### src/rtl/wb_stage_if.sv
// Write-back stage bus: MEM-stage result, data-memory read data, MDU result
// handshake and the register-file write port.
interface wb_stage_if #(
    parameter int unsigned REG_AW = 5
);
    logic              flush;
    logic              mem_valid;
    logic              mem_wreg;
    logic [REG_AW-1:0] mem_wd;
    logic [31:0]       mem_wdata;
    logic              mem_is_load;
    logic [2:0]        mem_load_type;
    logic [1:0]        mem_addr_lo;
    logic [31:0]       dmem_rdata;
    logic              mdu_valid;
    logic [REG_AW-1:0] mdu_wd;
    logic [31:0]       mdu_wdata;
    logic              mdu_ready;
    logic              stall_req;
    logic              wr_en;
    logic [REG_AW-1:0] wraddr;
    logic [31:0]       wrdata;

    modport master (
        output flush, mem_valid, mem_wreg, mem_wd, mem_wdata, mem_is_load,
               mem_load_type, mem_addr_lo, dmem_rdata, mdu_valid, mdu_wd, mdu_wdata,
        input  mdu_ready, stall_req, wr_en, wraddr, wrdata
    );

    modport slave (
        input  flush, mem_valid, mem_wreg, mem_wd, mem_wdata, mem_is_load,
               mem_load_type, mem_addr_lo, dmem_rdata, mdu_valid, mdu_wd, mdu_wdata,
        output mdu_ready, stall_req, wr_en, wraddr, wrdata
    );
endinterface

### src/rtl/wb_stage.sv
// Write-back stage: MEM/WB register, big-endian load extraction and a one-entry
// MDU result buffer sharing the register-file write port. WB_STARVE_EN adds the starvation stall.
module wb_stage #(
    parameter int unsigned STARVE_LIMIT = 4,
    parameter int unsigned REG_AW       = 5
) (
    input logic   clk,
    input logic   rst,
    wb_stage_if.slave bus
);
    localparam int unsigned AGE_W = 3;

    if (STARVE_LIMIT < 1 || STARVE_LIMIT > 7) begin : g_bad_limit
        $error("wb_stage: STARVE_LIMIT must be in 1..7");
    end

    logic              wb_valid_q,     wb_valid_d;
    logic              wb_wreg_q,      wb_wreg_d;
    logic [REG_AW-1:0] wb_wd_q,        wb_wd_d;
    logic [31:0]       wb_wdata_q,     wb_wdata_d;
    logic              wb_is_load_q,   wb_is_load_d;
    logic [2:0]        wb_load_type_q, wb_load_type_d;
    logic [1:0]        wb_addr_lo_q,   wb_addr_lo_d;
    logic              buf_valid_q,    buf_valid_d;
    logic [REG_AW-1:0] buf_wd_q,       buf_wd_d;
    logic [31:0]       buf_wdata_q,    buf_wdata_d;

    logic        stall;
    logic        pipe_sel;
    logic        buf_sel;
    logic [7:0]  byte_sel;
    logic [15:0] half_sel;
    logic [31:0] result;

    assign pipe_sel = wb_valid_q & wb_wreg_q;
    assign buf_sel  = buf_valid_q & ~pipe_sel;

`ifdef WB_STARVE_EN
    logic [AGE_W-1:0] age_q, age_d;

    assign stall = buf_valid_q & (age_q >= AGE_W'(STARVE_LIMIT));

    // Age counts cycles a full buffer is passed over by the pipeline write.
    always_comb begin
        age_d = age_q;
        if (!buf_valid_q || buf_sel) begin
            age_d = '0;
        end else if (age_q != {AGE_W{1'b1}}) begin
            age_d = age_q + AGE_W'(1);
        end
    end

    always_ff @(posedge clk) begin
        if (rst) age_q <= '0;
        else     age_q <= age_d;
    end
`else
    assign stall = 1'b0;
`endif

    // Big-endian byte/halfword selection and extension.
    always_comb begin
        byte_sel = bus.dmem_rdata[31:24];
        case (wb_addr_lo_q)
            2'd1:    byte_sel = bus.dmem_rdata[23:16];
            2'd2:    byte_sel = bus.dmem_rdata[15:8];
            2'd3:    byte_sel = bus.dmem_rdata[7:0];
            default: byte_sel = bus.dmem_rdata[31:24];
        endcase
        half_sel = wb_addr_lo_q[1] ? bus.dmem_rdata[15:0] : bus.dmem_rdata[31:16];
        result   = bus.dmem_rdata;
        case (wb_load_type_q)
            3'd1:    result = {{24{byte_sel[7]}}, byte_sel};
            3'd2:    result = {24'd0, byte_sel};
            3'd3:    result = {{16{half_sel[15]}}, half_sel};
            3'd4:    result = {16'd0, half_sel};
            default: result = bus.dmem_rdata;
        endcase
        if (!wb_is_load_q) result = wb_wdata_q;
    end

    // Next-state: MEM/WB capture (bubble on stall) and buffer load/drain.
    always_comb begin
        wb_valid_d     = 1'b0;
        wb_wreg_d      = wb_wreg_q;
        wb_wd_d        = wb_wd_q;
        wb_wdata_d     = wb_wdata_q;
        wb_is_load_d   = wb_is_load_q;
        wb_load_type_d = wb_load_type_q;
        wb_addr_lo_d   = wb_addr_lo_q;
        buf_valid_d    = buf_valid_q;
        buf_wd_d       = buf_wd_q;
        buf_wdata_d    = buf_wdata_q;
        if (!stall) begin
            wb_valid_d     = bus.mem_valid & ~bus.flush;
            wb_wreg_d      = bus.mem_wreg;
            wb_wd_d        = bus.mem_wd;
            wb_wdata_d     = bus.mem_wdata;
            wb_is_load_d   = bus.mem_is_load;
            wb_load_type_d = bus.mem_load_type;
            wb_addr_lo_d   = bus.mem_addr_lo;
        end
        if (buf_sel) begin
            buf_valid_d = 1'b0;
        end else if (bus.mdu_valid && !buf_valid_q) begin
            buf_valid_d = 1'b1;
            buf_wd_d    = bus.mdu_wd;
            buf_wdata_d = bus.mdu_wdata;
        end
    end

    always_ff @(posedge clk) begin
        if (rst) begin
            wb_valid_q     <= 1'b0;
            wb_wreg_q      <= 1'b0;
            wb_wd_q        <= '0;
            wb_wdata_q     <= '0;
            wb_is_load_q   <= 1'b0;
            wb_load_type_q <= '0;
            wb_addr_lo_q   <= '0;
            buf_valid_q    <= 1'b0;
            buf_wd_q       <= '0;
            buf_wdata_q    <= '0;
        end else begin
            wb_valid_q     <= wb_valid_d;
            wb_wreg_q      <= wb_wreg_d;
            wb_wd_q        <= wb_wd_d;
            wb_wdata_q     <= wb_wdata_d;
            wb_is_load_q   <= wb_is_load_d;
            wb_load_type_q <= wb_load_type_d;
            wb_addr_lo_q   <= wb_addr_lo_d;
            buf_valid_q    <= buf_valid_d;
            buf_wd_q       <= buf_wd_d;
            buf_wdata_q    <= buf_wdata_d;
        end
    end

    // Write port: pipeline first, then buffer; r0 writes are consumed but suppressed.
    always_comb begin
        bus.wr_en     = 1'b0;
        bus.wraddr    = '0;
        bus.wrdata    = '0;
        bus.mdu_ready = 1'b0;
        bus.stall_req = 1'b0;
        if (!rst) begin
            bus.mdu_ready = ~buf_valid_q;
            bus.stall_req = stall;
            if (pipe_sel) begin
                bus.wr_en  = (wb_wd_q != '0);
                bus.wraddr = wb_wd_q;
                bus.wrdata = result;
            end else if (buf_valid_q) begin
                bus.wr_en  = (buf_wd_q != '0);
                bus.wraddr = buf_wd_q;
                bus.wrdata = buf_wdata_q;
            end
        end
    end
endmodule
### src/flat_wrapper.sv
// flat-port wrapper written by rule: the top's interface ports become plain ports
module wb_stage_flat 
#(
    parameter int unsigned STARVE_LIMIT = 4,
    parameter int unsigned REG_AW       = 5
)
  (clk, rst, bus_flush, bus_mem_valid, bus_mem_wreg, bus_mem_wd, bus_mem_wdata, bus_mem_is_load, bus_mem_load_type, bus_mem_addr_lo, bus_dmem_rdata, bus_mdu_valid, bus_mdu_wd, bus_mdu_wdata, bus_mdu_ready, bus_stall_req, bus_wr_en, bus_wraddr, bus_wrdata);
  wb_stage_if #(.REG_AW(REG_AW)) bus_i ();
  input logic clk;
  input logic rst;
  input wire logic [$bits(bus_i.flush)-1:0] bus_flush;
  input wire logic [$bits(bus_i.mem_valid)-1:0] bus_mem_valid;
  input wire logic [$bits(bus_i.mem_wreg)-1:0] bus_mem_wreg;
  input wire logic [$bits(bus_i.mem_wd)-1:0] bus_mem_wd;
  input wire logic [$bits(bus_i.mem_wdata)-1:0] bus_mem_wdata;
  input wire logic [$bits(bus_i.mem_is_load)-1:0] bus_mem_is_load;
  input wire logic [$bits(bus_i.mem_load_type)-1:0] bus_mem_load_type;
  input wire logic [$bits(bus_i.mem_addr_lo)-1:0] bus_mem_addr_lo;
  input wire logic [$bits(bus_i.dmem_rdata)-1:0] bus_dmem_rdata;
  input wire logic [$bits(bus_i.mdu_valid)-1:0] bus_mdu_valid;
  input wire logic [$bits(bus_i.mdu_wd)-1:0] bus_mdu_wd;
  input wire logic [$bits(bus_i.mdu_wdata)-1:0] bus_mdu_wdata;
  output wire logic [$bits(bus_i.mdu_ready)-1:0] bus_mdu_ready;
  output wire logic [$bits(bus_i.stall_req)-1:0] bus_stall_req;
  output wire logic [$bits(bus_i.wr_en)-1:0] bus_wr_en;
  output wire logic [$bits(bus_i.wraddr)-1:0] bus_wraddr;
  output wire logic [$bits(bus_i.wrdata)-1:0] bus_wrdata;
  assign bus_i.flush = bus_flush;
  assign bus_i.mem_valid = bus_mem_valid;
  assign bus_i.mem_wreg = bus_mem_wreg;
  assign bus_i.mem_wd = bus_mem_wd;
  assign bus_i.mem_wdata = bus_mem_wdata;
  assign bus_i.mem_is_load = bus_mem_is_load;
  assign bus_i.mem_load_type = bus_mem_load_type;
  assign bus_i.mem_addr_lo = bus_mem_addr_lo;
  assign bus_i.dmem_rdata = bus_dmem_rdata;
  assign bus_i.mdu_valid = bus_mdu_valid;
  assign bus_i.mdu_wd = bus_mdu_wd;
  assign bus_i.mdu_wdata = bus_mdu_wdata;
  assign bus_mdu_ready = bus_i.mdu_ready;
  assign bus_stall_req = bus_i.stall_req;
  assign bus_wr_en = bus_i.wr_en;
  assign bus_wraddr = bus_i.wraddr;
  assign bus_wrdata = bus_i.wrdata;
  wb_stage #(.STARVE_LIMIT(STARVE_LIMIT), .REG_AW(REG_AW)) u_core (.clk(clk), .rst(rst), .bus(bus_i));
endmodule
### config.mk
export PLATFORM = asap7
export DESIGN_NAME = wb_stage_flat
export DESIGN_NICKNAME = d
export VERILOG_FILES = /design/src/rtl/wb_stage_if.sv /design/src/rtl/wb_stage.sv /design/src/flat_wrapper.sv
export SDC_FILE = /design/constraint.sdc
export NUM_CORES = 1
export LEC_CHECK = 0
export ABC_AREA = 0
export BUFFER_PORTS_ARGS = -buffer_cell BUFx2_ASAP7_75t_R
export CAP_MARGIN = 15
export CORE_AREA = 1 1 14.8 13.7
export CORNER = WC
export CTS_CLUSTER_SIZE = 24
export DETAILED_ROUTE_END_ITERATION = 10
export DIE_AREA = 0 0 15.8 14.7
export MAX_ROUTING_LAYER = M5
export PLACE_DENSITY = 0.69
export RECOVER_POWER = 50
export REMOVE_ABC_BUFFERS = 1
export SLEW_MARGIN = 20
export SYNTH_ARGS = -nofsm -noshare
export SYNTH_HDL_FRONTEND = slang
export SYNTH_SLANG_ARGS = --single-unit
### constraint.sdc
# times in ps, capacitances in fF
create_clock -name clk -period 1120 [get_ports clk]
set_input_delay 112 -clock clk [delete_from_list [all_inputs] [get_ports clk]]
set_output_delay 112 -clock clk [all_outputs]
set_load 0.5 [all_outputs]
=== Word level (Yosys, flattened, before mapping) ===
Index checks and enable logic that the tools add are counted.

* Equality and inequality tests: 7
* Muxes and demuxes: 14
* Bitwise gates (word level): 7
* Reduce and logical (&&, ||, !) cells: 6

{| class="wikitable"
|+ Operator list
! kind !! number
|-
| 32-bit 2-to-1 mux || 4
|-
| 32-bit one-hot mux with 4 select lines || 1
|-
| 8-bit one-hot mux with 3 select lines || 1
|-
| 16-bit 2-to-1 mux || 1
|-
| 5-bit 2-to-1 mux || 3
|-
| 5-bit nonzero test || 2
|-
| 3-bit by 2-bit == test with 1-bit output, second input constant || 2
|-
| 2-bit == test, second input constant || 2
|-
| 1-bit 2-to-1 mux || 4
|-
| 1-bit NOT || 4
|-
| 1-bit AND || 3
|-
| 3-bit by 1-bit == test with 1-bit output, second input constant || 1
|-
| 3-bit == test, second input constant || 1
|-
| 2-bit by 1-bit == test with 1-bit output, second input constant || 1
|-
| 2-bit AND reduction || 1
|-
| 2-bit OR reduction || 1
|-
| 1-bit logical AND || 1
|-
| 1-bit zero test || 1
|}

* Register bits: 83
* Input bits: 118
* Output and inout port bits: 40
* Word-level logic and storage cells: 44

=== Longest topological paths before layout ===
Gate-level depths: netlist (run 1).

* Depth after elaboration: 6
* Mapped depth: 8
* Mapped depth without buffers: 5

=== Worst setup path before layout (run 1) ===
OpenSTA, ideal clock, no wires.

* Kind: register to output
* From: reg u_core.wb_load_type_q[0]
* To: out bus_wrdata[10]
* Arrival: 371.0 ps
* Data required time: 1008.0 ps
* Path slack: 637.0 ps
* Stages on the path, launching flop included: 8
* Buffers on the path: 2
* Cells stage by stage: DFFHQNx1 AND2x4 BUFx6f AND3x2 AO22x1 OR3x1 AO32x1 BUFx3

* Word-level cells in the longest chain between the ends: 5
* Elaborated cells on any way between the ends: 8
* Those cells by class: 4 x eq/ne; 4 x mux

{| class="wikitable"
|+ Ends and longest elaborated chain
! what !! line !! source
|-
| from (decl) || wb_stage.sv:22 || <nowiki>logic [2:0] wb_load_type_q, wb_load_type_d;</nowiki>
|-
| from (signal assigned) || wb_stage.sv:130 || <nowiki>wb_load_type_q <= wb_load_type_d;</nowiki>
|-
| 3-bit == test (tied with other cells) || wb_stage.sv:72 || <nowiki>case (wb_load_type_q)</nowiki>
|-
| 32-bit one-hot mux with 4 select lines (*) || wb_stage.sv:72 ||
|-
| 32-bit 2-to-1 mux (*) || wb_stage.sv:79 || <nowiki>if (!wb_is_load_q) result = wb_wdata_q;</nowiki>
|-
| 32-bit 2-to-1 mux (*) || wb_stage.sv:148 || <nowiki>if (pipe_sel) begin</nowiki>
|-
| 32-bit 2-to-1 mux (*) || wb_stage.sv:145 || <nowiki>if (!rst) begin</nowiki>
|-
| to (decl) || flat_wrapper.sv:27 || <nowiki>output wire logic [$bits(bus_i.wrdata)-1:0] bus_wrdata;</nowiki>
|}

Every way passes the cells marked *; elsewhere a longest branch is shown, timed or not.

=== Final worst setup path (run 1) ===
* From: in rst
* To: out bus_mdu_ready

* Word-level cells in the longest chain between the ends: 1

{| class="wikitable"
|+ Ends and longest elaborated chain
! what !! line !! source
|-
| from (decl) || flat_wrapper.sv:10 || <nowiki>input logic rst;</nowiki>
|-
| 1-bit 2-to-1 mux || wb_stage.sv:145 ||
|-
| to (decl) || flat_wrapper.sv:23 || <nowiki>output wire logic [$bits(bus_i.mdu_ready)-1:0] bus_mdu_ready;</nowiki>
|}

Every way passes these cells.

==> results of run 1 <==
[cells by family after synthesis]
family                   count (synthesis)  synth area share [%]
flip-flops                              83                  36.0
AND/OR/NAND/NOR                        163                  21.5
AO/OA/AOI/OAI                          162                  30.2
buffers and inverters                  110                  11.6
adder cells (fa/ha/maj)                  1                 0.195
XOR/XNOR                                 2                 0.499
other                                    1                0.0650
[worst max-delay path, stage by stage]
cell	delay, ps
BUFx2	31
INVx1	160
BUFx2	121
BUFx2	82
BUFx2	85
AND2x2	48
BUFx2	26
[power groups by stage]
stage	clock network [W]	logic (W)	registers, W
floorplan	0	0.0000214	0.0000792
global placement	0	0.0000302	0.0000791
detailed placement	0	0.0000306	0.0000792
CTS	0.0000484	0.0000307	0.0000767
global route	0.0000507	0.0000328	0.0000769
finish	0.0000475	0.0000311	0.0000767
[through the flow]
stage | util, % | setup WS, ps
floorplan | - | 396
global placement | 43.9 | 488
detailed placement | 44.1 | 489
CTS | 45.2 | 376
global route | 45.1 | 291
finish | 45.1 | 326
[registers in the layout, summed over array words and instances, names as in the netlist]
signal / count
u_core.buf_valid_q: 1
u_core.buf_wd_q: 5
u_core.buf_wdata_q: 32
u_core.wb_addr_lo_q: 2
u_core.wb_is_load_q: 1
u_core.wb_load_type_q: 3
u_core.wb_valid_q: 1
u_core.wb_wd_q: 5
u_core.wb_wdata_q: 32
u_core.wb_wreg_q: 1
[cell type report]
type                    instances  area share (%)
inverters                      24            1.38
clock buffers                  13            2.44
well taps                      92            3.48
tie cells                       1          0.0568
multi-input cells             328            45.7
repair buffers                164            15.5
flip-flops and latches         83            31.4
[how the worst max path moves through the flow]
| stage | from | endpoint | cells after the start |
|---|---|---|---|
| floorplan | rst | bus_wrdata[6] | 5 |
| global route | rst | bus_mdu_ready | 7 |
| detailed placement | u_core.wb_load_type_q[2] | bus_wrdata[0] | 6 |
| global placement | rst | bus_wrdata[0] | 6 |
| finish | rst | bus_mdu_ready | 7 |
| CTS | u_core.wb_load_type_q[2] | bus_wrdata[0] | 6 |
[layer usage]
metal	part of all wire (%)	vias up	track usage [%]
M7	0	-	-
M6	0	0	-
M5	6.9	0	3.90
M4	11	101	3.76
M3	43	357	15.5
M2	39	2615	19.1
M1	-	1974	-
[cells in the mapped netlist, types with 2 or more instances]
cell / count / area [um^2]
AO22x1: 12 / 1.57
BUFx2: 69 / 5.03
AO21x1: 33 / 2.89
AOI211x1: 16 / 2.80
AO22x2: 3 / 0.437
OR3x1: 11 / 0.962
NOR2x1: 4 / 0.350
AND2x4: 2 / 0.292
AO32x1: 23 / 2.68
DFFHQNx1: 83 / 24.2
AO211x2: 2 / 0.467
OAI22x1: 23 / 3.35
BUFx3: 12 / 1.05
AND5x1: 2 / 0.233
AND2x2: 79 / 6.91
AND3x1: 7 / 0.612
AO221x1: 7 / 1.02
INVx1: 23 / 1.01
BUFx6f: 3 / 0.437
OA211x2: 37 / 4.32
NAND2x1: 55 / 4.81
OA21x2: 5 / 0.510
==> results.md, run 1 <==
- Final Non-Filler Cells: 705
- Status: complete, but fails checks
- Rows: 46
- Rel. slew slack: -54.6%
- Cts bufs inserted: 9
- Internal power: ~0.00012 W
- Share of layout cells above drive strength 1: around half
- WHS: 37.3 ps
- Violated checks: slew limit
- Leakage Power: 911 nW
- Reg clk slew, reported paths: 37 ps
- Finish-stage setup viols: 0
- Reg2reg start: u_core.buf_valid_q
- Yosys reg bits: 83
- Die span in y: 14.7 um
- Initial Util: 39.3%
- Die X: 15.8 um
- GP Congestion: between 0.6 and 0.7
- Clock root buffer master: BUFx4
- Detailed Route WL: ~1600 um
- Gr usage total: ~11%
- PortBufs: 156
- NetSw: 0.0000391 W
- RSZ-0062 raised after global routing: false
- Skew final: 5.94 ps
- VDD IR-drop max: 0.587 mV
- Skew-Pair Late Insertion Delay: 93 ps
- # diodes: 0
- Post-Syn Area: about 67 um^2
- Vias: between 5000 and 6000
- Max-Cap Viols: 0
- Most common cell after layout, fill and taps aside: BUFx2
- Number of library cell types mapped by synthesis: 33
- Hold Crit Class: in -> reg
- WHS Endpoint: u_core.buf_valid_q
- Worst path required time: 1008 ps
- Number of global-route vias before repair: ~5100
- Die Footprint: 232 um^2
- Clock power frac: a little under a third
- Power share of the sequential group: 49.4%
- Total power: 0.000155 W
- Fill count: 891
- Area grow syn2layout: 14.6%
- Syn_area_per_cell: 0.129 um^2
- Multi-input logic area: 35.2 um^2
- Worst Setup Path Type: in -> out
- HP Start: rst
- Post-Synthesis Cells: around 520
- WL per Instance: 2.31 um
- PD cells: 2020 nW/um^2
- WHS Path Cells: 2
- Ports: 158
- Sequential share of the synthesized area: roughly 36%
- HPWL after DPL: roughly 1300 um
- Slew @ Worst Pin: about 490 ps
- Reg2Reg Depth: 3
- H-tree depth: 3
- Core area: between 150 and 200 um^2
- Final setup TNS: 0 ps
- Design area: 77.1 um^2
- CP max FO: 40
- CP Launch Type: input port
- Layout net count: 729
- Final count of hold timing violations: 0
- Crit. End Element: primary output
- First-pass GRT wire length: 2490 um
- Detail Route Antenna Nets: 0
- Fmax: around 1.3 GHz
- TritonCTS clock tree: done
- Clock Sinks: 83
- Final Critical Period: between 700 and 800 ps
- Reg2reg end: u_core.buf_wdata_q[23]
- Tcrit/Tclk final: 70.9%
- Vias per Instance: 7.16
- Cts repair resizes: 0
- Post-CTS Setup Bufs: 0
- Largest net degree at the start of global routing: 76
- Post-synth top flop: DFFHQNx1
- Syn. warnings: 1
- Initial DRT Pass Iterations: 4
- Placed Area: 75.4 um^2
- DRT iter0 DRCs: roughly 140
- Clock Path Buffers: 2
- DRC: 0
- Total gr overflow: 0
- M3 wire len: 697 um
- Ys async rst share: 0%
- Register Area: about 24 um^2
- Switching Share: 25.2%
- M2 wire length: 643 um
- Slew Limit Fails: 117
- Worst EP arrival: 682 ps
- Post-CTS Hold Buffers: 0
- Cell count after placement: about 690
- Most frequent cells in the layout: BUFx2 (164), DFFHQNx1 (82), AND2x2 (79)
- Comb pwr share: 20.0%
- Flop-to-flop setup slack: 601 ps
- M4 wire length: approximately 180 um
No activity file was read; power rests on OpenSTA's default activity.
==> run 2, diff against run 1 <==
--- a/config.mk
+++ b/config.mk
@@ -5,16 +5,16 @@
 export SDC_FILE = /design/constraint.sdc
 export NUM_CORES = 1
 export LEC_CHECK = 0
-export ABC_AREA = 0
+export ABC_AREA = 1
 export BUFFER_PORTS_ARGS = -buffer_cell BUFx2_ASAP7_75t_R
 export CAP_MARGIN = 15
-export CORE_AREA = 1 1 14.8 13.7
+export CORE_AREA = 1 1 15.6 14.3
 export CORNER = WC
 export CTS_CLUSTER_SIZE = 24
 export DETAILED_ROUTE_END_ITERATION = 10
-export DIE_AREA = 0 0 15.8 14.7
+export DIE_AREA = 0 0 16.6 15.3
 export MAX_ROUTING_LAYER = M5
-export PLACE_DENSITY = 0.69
+export PLACE_DENSITY = 0.71
 export RECOVER_POWER = 50
 export REMOVE_ABC_BUFFERS = 1
 export SLEW_MARGIN = 20
==> constraint.sdc (replaced) <==
# times in ps, capacitances in fF
create_clock -name clk -period 678 [get_ports clk]
set_input_delay 67.8 -clock clk [delete_from_list [all_inputs] [get_ports clk]]
set_output_delay 67.8 -clock clk [all_outputs]
set_load 0.5 [all_outputs]
==> run 2 against run 1 <==
Against the previous run: the run still ends with slew limit unresolved; cell area is 16% higher; final cell count up 26%; total power is 77% higher; utilization is 2.5 points higher; largest cell class unchanged; highest routed layer unchanged; die area is 9.4% higher.
==> results.md, run 2 <==
- Status: complete, but fails checks
- Violated checks: slew limit
- Post-Syn Area: 75.1 um^2 (+12%)
- Detailed Route WL: 1720 um (+5.5%)
- Pre-CTS setup slack: 103 ps (-386 ps)
- Rel. slew slack: -68.7% (-14 points)
- Total gr overflow: 0 (unchanged)
- Post-Synthesis Cells: 646 (+24%)
- Fmax: 1.56 GHz
- Critical path, cell by cell: INVx5 -> NAND2x1 -> AOI21x1 -> NOR2x1 -> OAI21x1 -> BUFx3 -> OAI21x1 -> AOI21x1 -> BUFx2
- Slew @ Worst Pin: 540 ps (+45.3 ps)
- PD cells: 3070 nW/um^2 (+52%)
- PortBufs: 156 (unchanged)
- GRT M4 Usage: 3.40% (-0.36 points)
- GRT M3 Usage: 14.7% (-0.86 points)
- Max-Cap Viols: 0 (unchanged)
- Final setup TNS: 0 ps (unchanged)
- Die Footprint: 254 um^2 (+9.4%)
- Core area: 188 um^2 (+10%)
- WL per Instance: 1.94 um (-16%)
- Skew-Pair Late Insertion Delay: 96 ps (+3 ps)
- Number of library cell types mapped by synthesis: 26 (-21%)
- Most common cell after layout, fill and taps aside: BUFx2
- DRC: 0 (unchanged)
- Largest net degree at the start of global routing: 67 (-12%)
- Fill count: 1023 (+15%)
- Syn. warnings: 1 (unchanged)
- Ys async rst share: 0% (unchanged)
- Gr usage total: 10.9% (-0.24 points)
- VDD IR-drop max: 1.07 mV (+82%)
- CP max stage delay: 139 ps (-22 ps)
- Cell count after placement: 823 (+19%)
- Initial Util: 39.9% (+0.55 points)
- Regs by FF count: u_core.buf_wdata_q: 32 flops, u_core.wb_wdata_q: 32 flops
- Ports: 158 (unchanged)
- Worst Setup Path Type: reg -> out
- Post-synth top flop: DFFHQNx1
- Leakage Power: 1080 nW (+19%)
- Hold Crit Class: in -> reg
- Cts bufs inserted: 9 (unchanged)
- GP Congestion: 0.571 (-6.7%)
- Final Critical Period: 642 ps
- TritonCTS clock tree: done
- # diodes: 0 (unchanged)
- Yosys reg bits: 83 (unchanged)
- First-pass GRT wire length: 2700 um (+8.3%)
- Sequential share of the synthesized area: 32.2% (-3.7 points)
- Detail Route Antenna Nets: 0 (unchanged)
- Area grow syn2layout: 19.3%
- Clock Sinks: 83 (unchanged)
- Crit. End Element: primary output
- Worst EP arrival: 575 ps (-108 ps)
- Finish-stage setup viols: 0 (unchanged)
- Initial DRT Pass Iterations: 4 (unchanged)
- Skew final: 6.71 ps (+0.768 ps)
- Clock Path Buffers: 2 (unchanged)
- Worst path required time: 610 ps (-398 ps)
- Die X: 16.6 um (+5.1%)
- Vias per Instance: 6.47 (-9.6%)
- Number of global-route vias before repair: 5418 (+7.2%)
- Tcrit/Tclk final: approximately 95%
- Worst path slowest cell: DFFHQNx2
- GRT busiest layer: M2
- Area share of the largest cell type after synthesis: 32.2% (-3.7 points)
- RSZ-0062 raised after global routing: false
- Clock root buffer master: BUFx4
- CP max FO: 14 (-65%)
- Die span in y: 15.3 um (+4.1%)
- Top-count cell post-synth: DFFHQNx1
- Commonest cells in the synthesized netlist: DFFHQNx1 (83), INVx1 (82), BUFx2 (78), NAND2x1 (77), OAI21x1 (76)
- Syn_area_per_cell: 0.116 um^2 (-9.8%)
- CP Launch Type: register
- Synth area leader: DFFHQNx1
- Reg clk slew, reported paths: 43 ps (+6 ps)
- Setup WS post-layout: 35.6 ps (-290 ps)
- Rows: 48 (+4.3%)
- Share of layout cells above drive strength 1: 46.9% (-4.0 points)
- GRT M2 Usage: 19.5% (+0.39 points)
- Final Non-Filler Cells: 889 (+26%)
- Most frequent cells in the layout: BUFx2 (209), INVx1 (81), DFFHQNx1 (80)
- HPWL after DPL: 1280 um (+2.4%)
- H-tree depth: 3 (unchanged)
- Vias: 5754 (+14%)
- Layout net count: 906 (+24%)
- DRT iter0 DRCs: 91 (-33%)
- Final count of hold timing violations: 0 (unchanged)
- Leading post-synthesis cells by cell area: DFFHQNx1 (32%), OAI21x1 (12%), NAND2x1 (9.0%)
- Slew Limit Fails: 59 (-50%)
run 2: report_power, final:
group          leakage [nW]  internal, W  switching [W]
Combinational           805    0.0000310      0.0000320
Sequential              238     0.000121     0.00000549
Clock                  38.5    0.0000407      0.0000439
run 2: worst paths after layout:
path,start,end,slack (ps),depth (start not counted)
hold reg to reg,u_core.buf_wdata_q[16],u_core.buf_wdata_q[16],124,2
hold / removal,bus_mdu_wdata[21],u_core.buf_wdata_q[21],15,2
setup / recovery,u_core.wb_addr_lo_q[1],bus_wrdata[17],36,9
setup reg to reg,u_core.buf_valid_q,u_core.buf_wdata_q[5],237,3
run 2: worst max-delay path, delay by kind of cell, from the launching register on:
family                 cells  cell delay [ps]
and+or+nand+nor            2               64
DFF                        1              139
buffers and inverters      3              150
AOI/OAI and AO/OA          4              114
run 2: what timing repair did:
action,CTS,global route
hold buffers,46,0
endpoints found under the hold margin,45,0
setup endpoints to repair,21,14
pin swaps,1,0
resized for setup,1,0
setup buffers,1,3
run 2: area by class of cell:
cell class | instances | area, um^2 | share of cell area (%)
multi-input combinational | 389 | 40.1 | 44.8
sequential | 83 | 24.2 | 27.1
timing repair buffer | 218 | 16.2 | 18.0
inverter | 86 | 3.89 | 4.34
tap | 96 | 2.80 | 3.12
clock buffer | 12 | 1.68 | 1.87
clock inverter | 4 | 0.656 | 0.732
tie | 1 | 0.0437 | 0.0488
run 2: cell families (layout without fill, tap and decap cells):
| group | Yosys count | in the layout | synth area share, % |
|---|---|---|---|
| AO/OA/AOI/OAI | 216 | 216 | 32.8 |
| flip-flops | 83 | 83 | 32.2 |
| AND/OR/NAND/NOR | 173 | 173 | 20.6 |
| buffers and inverters | 173 | 320 | 14.3 |
| other | 1 | 1 | 0.0583 |
run 2: stage by stage:
step / util [%] / instance area (um^2) / power [W] / hold WS (ps)
final: 47.6 / 89.6 / 0.000275 / 14.6
after CTS: 47.5 / 89.3 / 0.000277 / 10.3
after detailed placement: 44.4 / 83.6 / 0.000190 / 101
after global placement: 44.4 / 83.6 / 0.000190 / 101
after global routing: 47.6 / 89.6 / 0.000285 / 4.39
after floorplan: - / 68.2 / 0.000174 / 72.7
run 2: layer usage:
metal / part of all wire (%) / routed length (um) / up-vias
M4: 8.6 / 148 / 98
M2: 42 / 725 / 2965
M7: 0 / 0 / -
M6: 0 / 0 / 0
M1: - / - / 2354
M3: 42 / 723 / 337
M5: 7.2 / 124 / 0
==> run 3, diff against run 2 <==
--- a/config.mk
+++ b/config.mk
@@ -14,7 +14,7 @@
 export DETAILED_ROUTE_END_ITERATION = 10
 export DIE_AREA = 0 0 16.6 15.3
 export MAX_ROUTING_LAYER = M5
-export PLACE_DENSITY = 0.71
+export PLACE_DENSITY = 0.69
 export RECOVER_POWER = 50
 export REMOVE_ABC_BUFFERS = 1
 export SLEW_MARGIN = 20
==> constraint.sdc (replaced) <==
# times in ps, capacitances in fF
create_clock -name clk -period 700 [get_ports clk]
set_input_delay 70 -clock clk [delete_from_list [all_inputs] [get_ports clk]]
set_output_delay 70 -clock clk [all_outputs]
set_load 0.5 [all_outputs]
==> run 3 against run 2 <==
Against the previous run: the flow still finishes with violations (slew limit); sequential power decreased by 3%; final cell count decreased by 0.22%; clock skew increased by 0.59 ps; via count decreased by 2.6%; combinational power decreased by 3.3%; cell area about the same; first-iteration DRC count increased by 2.2%; clock power decreased by 11%; critical path depth unchanged; non-clock buffer count decreased by 2; utilization about the same; worst hold slack improved by 1.0 ps; critical path type unchanged.
==> results.md, run 3 (synthesized netlist as in run 2, its figures left out) <==
- Design area: 89.5 um^2 (about the same)
- Vias per Instance: 6.32 (-2.4%)
- RSZ-0062 raised after global routing: false
- Util after Layout: 47.6% (about the same)
- GP Congestion: 0.583 (+2.2%)
- Max-Cap Viols: 0 (unchanged)
- First-pass GRT wire length: 2660 um (-1.3%)
- Area grow syn2layout: 19.2% (about the same)
- Initial DRT Pass Iterations: 3 (-1)
- HPWL after DPL: 1260 um (-1.6%)
- Number of global-route vias before repair: 5494 (+1.4%)
- WHS Path Cells: 2 (unchanged)
- Detail Route Antenna Nets: 0 (unchanged)
- Gr usage total: 10.7% (-0.22 points)
- WL per Instance: 1.91 um (-1.6%)
- TritonCTS clock tree: done
- Regs by FF count: u_core.buf_wdata_q: 32 flops, u_core.wb_wdata_q: 32 flops
- Initial Util: 39.9% (unchanged)
- Cell count after placement: 822 (-0.12%)
- Flop-to-flop setup slack: 269 ps (+32 ps)
- Reg2reg start: u_core.buf_valid_q
- PortBufs: 156 (unchanged)
- Worst Setup Path Type: reg -> out
- Total gr overflow: 0 (unchanged)
- Fill count: 1012 (-1.1%)
- HP Start: bus_mdu_wd[2]
- M3 wire len: 729 um (+0.83%)
- Placed Area: 83.5 um^2 (-0.12%)
- Status: complete, but fails checks
- Finish-stage setup viols: 0 (unchanged)
- Layout net count: 904 (-0.22%)
- Worst EP arrival: 598 ps (+23 ps)
- VDD IR-drop max: 1.05 mV (-1.4%)
- CP max FO: 14 (unchanged)
- Final setup TNS: 0 ps (unchanged)
- PD cells: 2900 nW/um^2 (-5.6%)
- Rel. slew slack: -94.6% (-26 points)
- Slew Limit Fails: 67 (+14%)
- Skew final: 7.30 ps (+0.594 ps)
- Crit. End Element: primary output
- H-tree depth: 3 (unchanged)
- Fmax: 1.50 GHz
- Leakage Power: 1070 nW (-1.0%)
- Largest net degree at the start of global routing: 75 (+12%)
- Clock Path Buffers: 2 (unchanged)
- Detailed Route WL: 1690 um (-1.8%)
- Cts bufs inserted: 9 (unchanged)
- Most frequent cells in the layout: BUFx2 (212), INVx1 (81), DFFHQNx1 (80)
- Final Critical Period: around 670 ps
- M2 wire length: 705 um (-2.8%)
- DRC: 0 (unchanged)
- CP Launch Type: register
- Final Non-Filler Cells: 887 (-0.22%)
- Die X: 16.6 um (unchanged)
- Rows: 48 (unchanged)
- Reg clk slew, reported paths: 45 ps (+2 ps)
- # diodes: 0 (unchanged)
- Tcrit/Tclk final: approximately 95%
- DRT iter0 DRCs: 93 (+2.2%)
- Die span in y: 15.3 um (unchanged)
- Setup crit start: u_core.wb_load_type_q[2]
- Hold Crit Class: in -> reg
- Most common cell after layout, fill and taps aside: BUFx2
- Worst path required time: 630 ps (+20 ps)
- Slew @ Worst Pin: 623 ps (+82.6 ps)
- Clock root buffer master: BUFx4
- WHS: 15.6 ps (+1.00 ps)
- Vias: 5604 (-2.6%)
- M4 wire length: 136 um (-8.1%)
- Final count of hold timing violations: 0 (unchanged)
- Skew-Pair Late Insertion Delay: 97 ps (about the same)
- Die Footprint: 254 um^2 (unchanged)
- Ports: 158 (unchanged)
- Reg2Reg Depth: 3 (unchanged)
- Clock Sinks: 83 (unchanged)
- Core area: 188 um^2 (unchanged)
- Share of layout cells above drive strength 1: 46.8% (-0.13 points)
- Violated checks: slew limit
## run 3: layout make-up
type / instances / area (um^2) / share of cell area [%]
multi-input cells: 389 / 40.1 / 44.8
flip-flops and latches: 83 / 24.2 / 27.1
repair buffers: 216 / 15.9 / 17.8
inverters: 86 / 3.89 / 4.35
well taps: 96 / 2.80 / 3.13
clock buffers: 11 / 1.33 / 1.48
clock inverters: 5 / 1.18 / 1.32
tie cells: 1 / 0.0437 / 0.0489
## run 3: worst paths after layout
path                            endpoint
setup reg to reg   u_core.buf_wdata_q[3]
setup / recovery          bus_wrdata[30]
hold reg to reg   u_core.buf_wdata_q[14]
hold / removal        u_core.buf_wd_q[2]
## run 3: critical path, cell delays in order (launching register included)
cell	delay [ps]
DFFHQNx1	104
INVx2	31
NOR3x1	35
BUFx2	69
NAND2x1	41
OAI21x1	38
BUFx2	82
OAI21x1	39
AOI21x1	19
BUFx2	39
## run 3: report_power, final
group           total, W  internal (W)  leakage (nW)  switching (W)
clock          0.0000752     0.0000321          33.8      0.0000431
sequential      0.000122      0.000117           238     0.00000509
combinational  0.0000617     0.0000300           798      0.0000309
## run 3: what timing repair did
item                       CTS  global route
setup buffers                0             3
hold endpoints to repair    45             0
setup endpoints to repair    0            23
hold buffers                46             0
resized for setup            0             1
## run 3: stage by stage
stage | setup slack (ps) | total power (W)
finish | 32.3 | 0.000259
detailed placement | 120 | 0.000184
CTS | 2.80 | 0.000261
floorplan | -57.7 | 0.000169
global route | 2.36 | 0.000269
global placement | 124 | 0.000184
## run 3: metal layers
layer | GRT usage [%] | vias to the layer above | share of wire, %
M2 | 18.6 | 2868 | 42
M3 | 15.2 | 282 | 43
M6 | - | 0 | 0
M7 | - | - | 0
M1 | - | 2350 | -
M4 | 3.06 | 104 | 8.0
M5 | 3.61 | 0 | 7.0
